File: src/rtl/router_port_feeder.sv
// Per-port byte FIFO feeding one router input through a request/ready handshake.
// Optional head-byte drop on stalled request is built when FEEDER_TIMEOUT_EN is defined.
module router_port_feeder #(
  parameter int unsigned DEPTH   = 8,
  parameter int unsigned TIMEOUT = 255
) (
  input  logic                     clk,
  input  logic                     rst,
  input  logic                     wr_en,
  input  logic [7:0]               wr_data,
  output logic                     full,
  output logic                     empty,
  output logic [$clog2(DEPTH):0]   count,
  output logic                     overflow,
  output logic                     request,
  output logic [7:0]               inData,
  input  logic                     ready,
  output logic                     timeout_err
);

  localparam int unsigned AW = $clog2(DEPTH);
  localparam int unsigned PW = AW + 1;
  localparam logic [15:0] TIMEOUT_CNT = 16'(TIMEOUT);

  typedef enum logic [1:0] {ST_IDLE, ST_REQ, ST_RELEASE} state_e;

  state_e         state_q, state_d;
  logic [PW-1:0]  wr_ptr_q, wr_ptr_d;
  logic [PW-1:0]  rd_ptr_q, rd_ptr_d;
  logic [7:0]     mem_q [DEPTH];
  logic           request_q, request_d;
  logic [7:0]     in_data_q, in_data_d;
  logic           overflow_q, overflow_d;
  logic           timeout_err_q, timeout_err_d;
  logic           full_c, empty_c, push_c, pop_c, timeout_hit_c;
  logic [15:0]    wait_q, wait_d;

  // Extra wrap bit distinguishes full from empty when the indices match.
  assign full_c  = (wr_ptr_q[AW] != rd_ptr_q[AW]) &&
                   (wr_ptr_q[AW-1:0] == rd_ptr_q[AW-1:0]);
  assign empty_c = (wr_ptr_q == rd_ptr_q);
  assign push_c  = wr_en && !full_c;

  always_comb begin
    wr_ptr_d   = wr_ptr_q + PW'(push_c);
    rd_ptr_d   = rd_ptr_q + PW'(pop_c);
    overflow_d = wr_en && full_c;
  end

  // Next-state logic; pop happens only from REQ, which implies a valid head.
  always_comb begin
    state_d       = state_q;
    wait_d        = wait_q;
    pop_c         = 1'b0;
    timeout_hit_c = 1'b0;
    case (state_q)
      ST_IDLE: begin
        if (!empty_c) begin
          state_d = ST_REQ;
          wait_d  = 16'd0;
        end
      end
      ST_REQ: begin
        if (ready) begin
          pop_c   = 1'b1;
          state_d = ST_RELEASE;
        end else begin
`ifdef FEEDER_TIMEOUT_EN
          if (wait_q + 16'd1 == TIMEOUT_CNT) begin
            pop_c         = 1'b1;
            timeout_hit_c = 1'b1;
            state_d       = ST_IDLE;
          end else begin
            wait_d = wait_q + 16'd1;
          end
`endif
        end
      end
      ST_RELEASE: begin
        if (!ready) state_d = ST_IDLE;
      end
      default: state_d = ST_IDLE;
    endcase
  end

  // Output logic: inData loads only on the IDLE->REQ transition.
  always_comb begin
    request_d     = (state_d == ST_REQ);
    in_data_d     = in_data_q;
    timeout_err_d = timeout_hit_c;
    if (state_q == ST_IDLE && state_d == ST_REQ) in_data_d = mem_q[rd_ptr_q[AW-1:0]];
  end

  always_ff @(posedge clk or negedge rst) begin
    if (!rst) begin
      state_q       <= ST_IDLE;
      wr_ptr_q      <= '0;
      rd_ptr_q      <= '0;
      request_q     <= 1'b0;
      in_data_q     <= 8'h00;
      overflow_q    <= 1'b0;
      timeout_err_q <= 1'b0;
    end else begin
      state_q       <= state_d;
      wr_ptr_q      <= wr_ptr_d;
      rd_ptr_q      <= rd_ptr_d;
      request_q     <= request_d;
      in_data_q     <= in_data_d;
      overflow_q    <= overflow_d;
      timeout_err_q <= timeout_err_d;
    end
  end

`ifdef FEEDER_TIMEOUT_EN
  always_ff @(posedge clk or negedge rst) begin
    if (!rst) wait_q <= 16'd0;
    else      wait_q <= wait_d;
  end
`else
  // Without the drop path there is no wait counter and TIMEOUT is irrelevant.
  logic unused_timeout_c;
  assign wait_q           = 16'd0;
  assign unused_timeout_c = ^{TIMEOUT_CNT, wait_d};
`endif

  // Storage needs no reset; entries are only read after being written.
  always_ff @(posedge clk) begin
    if (push_c) mem_q[wr_ptr_q[AW-1:0]] <= wr_data;
  end

  assign full        = full_c;
  assign empty       = empty_c;
  assign count       = wr_ptr_q - rd_ptr_q;
  assign overflow    = overflow_q;
  assign request     = request_q;
  assign inData      = in_data_q;
  assign timeout_err = timeout_err_q;

endmodule

File: config.mk
export PLATFORM = asap7
export DESIGN_NAME = router_port_feeder
export DESIGN_NICKNAME = d
export VERILOG_FILES = /design/src/rtl/router_port_feeder.sv
export SDC_FILE = /design/constraint.sdc
export NUM_CORES = 1
export LEC_CHECK = 0
export BUFFER_PORTS_ARGS = -buffer_cell BUFx2_ASAP7_75t_R
export CORE_AREA = 1 1 10.8 11
export CORNER = BC
export CTS_CLUSTER_SIZE = 16
export DETAILED_ROUTE_END_ITERATION = 8
export DIE_AREA = 0 0 11.8 12
export PLACE_DENSITY = 0.91
export SLEW_MARGIN = 30
export SYNTH_ARGS = -nofsm -noshare
export SYNTH_HDL_FRONTEND = slang
export SYNTH_SLANG_ARGS = --single-unit
File: constraint.sdc
# times in ps, capacitances in fF
create_clock -name clk -period 475 [get_ports clk]
set_clock_uncertainty 20 [all_clocks]
set_input_delay 71.25 -clock clk [delete_from_list [all_inputs] [get_ports clk]]
set_output_delay 71.25 -clock clk [all_outputs]
set_load 3 [all_outputs]
==> results of run 1 <==
## flip-flops by register name, summed over array words and instances (netlist names)
name,count
inData,8
mem_q,64
overflow,1
wr_ptr_q,4
rd_ptr_q,4
state_q,2
## logic make-up (layout without fill, tap and decap cells)
kind of cell | Yosys count | after routing | synth area share [%]
compound gates | 134 | 134 | 22.61
simple gates | 129 | 129 | 18.98
buf+inv | 121 | 129 | 11.47
flops | 83 | 83 | 42.68
xor+xnor | 13 | 13 | 3.440
fa+ha+maj | 2 | 2 | 0.6736
other cells | 2 | 20 | 0.1443
## cell type report
type	instances	share of cell area (%)
inverter	84	5.765
sequential	83	40.59
timing repair buffer	29	3.363
multi-input combinational	278	43.47
clock inverter	4	0.4576
clock buffer	12	1.693
tap	72	3.294
tie	20	1.373
## power breakdown
group / leakage, nW / switching [W] / internal [W]
Clock: 0.946 / 0.0000907 / 0.0000520
Sequential: 12.3 / 0.0000851 / 0.000488
Combinational: 22.5 / 0.000401 / 0.000404
Total: 35.8 / 0.000577 / 0.000945
## cell usage in the layout (no fill, tap or decap), types with 2 or more instances in the layout
cell / synthesis / routed
INVx1: 84 / 84
AO21x1: 80 / 80
AND3x1: 66 / 66
DFFHQNx1: 64 / 64
NAND2x1: 41 / 41
BUFx2: 27 / 37
OA21x2: 19 / 19
DFFASRHQNx1: 19 / 19
TIEHIx1: 1 / 19
OA211x2: 16 / 16
AO21x2: 9 / 9
XOR2x2: 8 / 8
OA31x2: 8 / 8
AND4x1: 7 / 7
AND2x2: 7 / 7
XNOR2x2: 5 / 5
INVx3: 0 / 4
NOR2x1: 3 / 3
OR4x1: 2 / 2
FAx1: 2 / 2
BUFx3: 2 / 2
## metal layers
metal	vias up	part of all wire, %	track usage [%]	routed length (um)
M6	0	0	0	0
M3	249	49	18.06	526
M5	2	2.3	2.797	25
M4	23	12	2.889	134
M1	1596	-	-	-
M7	-	0	0	0
M2	2186	36	22.82	387
## path summary, 6_finish.rpt
check	start	to	slack (ps)	depth (start not counted)
worst max-delay path	wr_ptr_q[2]$_DFF_PN0_	full	115	4
worst min-delay path	rst	wr_ptr_q[0]$_DFF_PN0_	4	1
worst max register to register	wr_ptr_q[2]$_DFF_PN0_	mem_q[3][3]$_DFFE_PP_	152	5
worst min register to register	mem_q[2][3]$_DFFE_PP_	mem_q[2][3]$_DFFE_PP_	26	2
max in group asynchronous	rst	inData[6]$_DFFE_PN0P_	412	1
min in group clk	ready	state_q[1]$_DFF_PN0_	14	2
## per-stage QoR
step                      worst slack (ps)  hold WS, ps  area, um^2
after floorplan                      220.1        23.65       61.40
after global placement               164.7        24.58       62.36
after detailed placement             159.5        24.76       62.36
after CTS                            117.4        5.041       63.73
after global routing                 102.8        1.951       63.73
final                                114.7        4.310       63.73
==> reports/metrics.cfg, run 1 <==
[outcome]
status=finished clean

[worst_setup_path]
critical-path-top-delay-family=simple AND/OR/NAND/NOR gates
worstPathCellList=XOR2x2, OR4x2, INVx1, BUFx2
worstSetupEndpointType=output pin
worstPathArrival_ps=269
critPathBufInv=2
critPathMaxFanout=41
slowest_delay_ps=69
criticalPathCategory=flip-flop to output pin
cpMaxStageDelayCell=OR4x2
critPathLaunchType=flip-flop
required_ps=384

[sta]
finalSetupTns_ps=0
timing.final.crit_share_pct=75.86
slew_headroom_pct=43.50
grt_setup_unrepaired=no
drv_slew=0
timing.final.crit_period_ps=360.3
setup_viol=0
tightest_slew_ps=180.8
fmax_mhz=2775
hold_viol=0

[synthesis]
synth-seq-cells=83
synthArstFlopShare_pct=22.89
yosysTopAreaCell=DFFHQNx1
synth_area_leaders=DFFHQNx1 31%, DFFASRHQNx1 12%, AO21x1 12%, AND3x1 9.5%, INVx1 6.1%
synth_top_area_share_pct=30.79
ys_seq_area_share_pct=42.68
ys.flop_type=DFFHQNx1
avgSynthCellArea_um2=0.1252
synth_area_um2=60.61
yosysMostFrequentCell=INVx1
syn_inst=484
synth_cell_types=28
ys_warn_count=1
synthTopCellsByCount=84 x INVx1, 80 x AO21x1, 66 x AND3x1

[grt]
grt_pass1_wl_um=1729
first_global_vias=3669
grt_max_degree=68
grt_remaining_overflow=0
grt_use_total_pct=9.474

[final_layout]
seqCellArea_um2=25.86
fin_util_pct=67.08
layout.nets=519
multi_input_area_um2=27.70
stdcell_count=582
area_growth_pct=5.148
antenna_cells=0
nFillCells=463
drive_gt1_share_pct=23.33

[routing]
drcViolationCount=0
wl_per_cell_um=1.847
via_count=4056
wl_um=1075
drtPass1Iterations=4
drt_iter0_drc=148
via_per_inst=6.969
final_antenna_net_count=0

[clocking]
cts_tree=built
htreeDepth=3
holdBufCountCts=0
clk_root_buffer_cell=BUFx2
cts_repair_resize_count=0
cts.sinks=83
numCtsBuffers=9
cts.path.max_buffers=2
postCtsSetupBuffers=0
clk_pin_slew_ps=29
clk_latency_ps=49

[placed_design]
gp_congestion=0.5633
io_buffers=27
hpwl_um=782.3
dpl.cell_count=566

[die]
coreArea_um2=95.00
die_y_um=12
num_rows=36
io_pins=29
fp.dieW_um=11.80
die_area_um2=141.6
start_util_pct=63.80

[power_and_ir_drop]
finalPower_w=0.001522
p_per_area_mw_per_mm2=23880
ir_drop_v=0.006196
p_leak_nw=35.75

[worst_hold_path]
hp-class=input pin to asynchronous set/reset pin

[job]
cap_violations=0

No activity file was read; power rests on OpenSTA's default activity.
==> run 2, diff against run 1 <==
- CORE_AREA: 1 1 10.8 11 -> 1 1 11.6 11.8
- DIE_AREA: 0 0 11.8 12 -> 0 0 12.6 12.8
- PLACE_DENSITY: 0.91 -> 0.83
- clock period: 475 -> 320 ps (I/O delays scaled with it)
==> run 2 against run 1 <==
Critical path depth up 1. Power up 55%. Cell count rose by 2.2%. Critical endpoint is now count[3]. Largest cell class unchanged.
==> reports/metrics.cfg, run 2 (same netlist as run 1, synthesis figures left out) <==
[final_layout]
seqCellArea_um2=25.86
nFillCells=580
layout_common_cells=84 x INVx1, 80 x AO21x1, 66 x AND3x1
layout.nets=526
antenna_cells=0
drive_gt1_share_pct=24.37
largest_reg_flops=64
finalInstanceArea_um2=65.29
stdcell_count=595
multi_input_area_um2=27.70
final_common_cell=INVx1
area_growth_pct=7.722

[worst_hold_path]
hp-class=input pin to flip-flop

[die]
num_rows=39
die_y_um=12.80
start_util_pct=54.66
die_area_um2=161.3
fp.dieW_um=12.60
coreArea_um2=110.9
io_pins=29

[worst_setup_path]
critPathLaunchType=flip-flop
worstPathArrival_ps=238
required_ps=252
critPathMaxFanout=8
worstSetupEndpointType=output pin
criticalPathCategory=flip-flop to output pin

[routing]
route.m4.wl_um=124
drt_iter0_drc=85
wl_m2_um=435
drcViolationCount=0
final_antenna_net_count=0
wl_m3_um=520
wl_um=1099
via_count=4038
drtPass1Iterations=4
wl_per_cell_um=1.847
via_per_inst=6.787

[sta]
finalSetupTns_ps=0
grt_setup_unrepaired=no
hold_viol=0
timing.final.crit_share_pct=95.63
tightest_slew_ps=180.7
drv_slew=0
fmax_mhz=3268
timing.final.crit_period_ps=306.0
setup_viol=0
slew_headroom_pct=43.53

[power_and_ir_drop]
power.net_switching_w=0.0008634
finalPower_w=0.002360
p_leak_nw=37.33
seqPwrFrac_pct=36.1
p_per_area_mw_per_mm2=36140
p_int_w=0.001496
ir_drop_v=0.01591
clockPowerShare_pct=12.4
p_sw_share_pct=36.59
comb_power_share_pct=51.4

[clocking]
clk_pin_slew_ps=30
numCtsBuffers=9
htreeDepth=3
postCtsSetupBuffers=0
cts_tree=built
clk_latency_ps=50
cts.path.max_buffers=2
clk_root_buffer_cell=BUFx2
cts.sinks=83

[placed_design]
dpl.cell_count=574
gp_congestion=0.5705
hpwl_um=802.8
post_dp_cell_area_um2=62.83
io_buffers=27

[grt]
grt_pass1_wl_um=1822
m4_usage_pct=2.137
grt_use_total_pct=8.681
grt_max_degree=68
grt_remaining_overflow=0
gr-usage-m2_pct=21.45
first_global_vias=3705
busiest_layer=M2
use_m3_pct=16.68

[job]
cap_violations=0

[outcome]
status=finished clean

run 2: cell types whose count changed in the layout (fill, tap and decap cells not counted):
cell    delta
BUFx2      +6
BUFx6f     +2
BUFx24     +2
INVx3      -3
run 2: layer usage:
| layer | vias to the layer above | part of all wire (%) |
|---|---|---|
| M7 | - | 0 |
| M6 | 0 | 0 |
| M5 | 0 | 1.7 |
| M4 | 19 | 11 |
| M3 | 250 | 47 |
| M2 | 2160 | 40 |
| M1 | 1609 | - |
run 2: area by class of cell:
cell class                 count  area share, %
clock buffer                  15          3.104
clock inverter                 1         0.1117
inverter                      84          5.628
multi-input combinational    278          42.43
sequential                    83          39.62
tap                           78          3.484
tie                           20          1.340
timing repair buffer          36          4.288
run 2: repair_timing:
action | in CTS | in global routing
gates resized for setup | 0 | 0
hold buffers | 4 | 1
endpoints found under the setup margin | 0 | 0
hold endpoints to repair | 21 | 1
run 2: through the flow:
stage	hold WS, ps	setup slack, ps	util, %
3_3_place_gp	24.49	64.42	56.66
6_report	3.772	13.98	58.88
2_1_floorplan	11.10	88.32	-
4_1_cts	0.7177	13.24	58.82
5_1_grt	0.6006	2.092	58.88
3_5_place_dp	24.81	59.71	56.66
run 2: power by group through the flow:
stage | Combinational [W] | Clock [W] | Sequential (W)
global placement | 0.00119 | 0 | 0.000865
CTS | 0.00121 | 0.000294 | 0.000852
global route | 0.00127 | 0.000307 | 0.000863
floorplan | 0.00112 | 0 | 0.000829
finish | 0.00121 | 0.000294 | 0.000852
detailed placement | 0.00120 | 0 | 0.000869
run 2: worst max-delay path: stages, from the launching register on:
cell	delay, ps
DFFASRHQNx1	67
INVx1	30
FAx1	23
FAx1	23
XNOR2x2	29
BUFx2	17
run 2: path summary, 6_finish.rpt:
kind / from / cells after the start / to / slack [ps]
max in group asynchronous: rst / 3 / inData[2]$_DFFE_PN0P_ / 259
min reg2reg: mem_q[6][2]$_DFFE_PP_ / 2 / mem_q[6][2]$_DFFE_PP_ / 26
min: wr_data[5] / 2 / mem_q[5][5]$_DFFE_PP_ / 4
max reg2reg: wr_ptr_q[2]$_DFF_PN0_ / 5 / mem_q[3][3]$_DFFE_PP_ / 53
min in group asynchronous: rst / 3 / inData[4]$_DFFE_PN0P_ / 5
max: wr_ptr_q[1]$_DFF_PN0_ / 5 / count[3] / 14
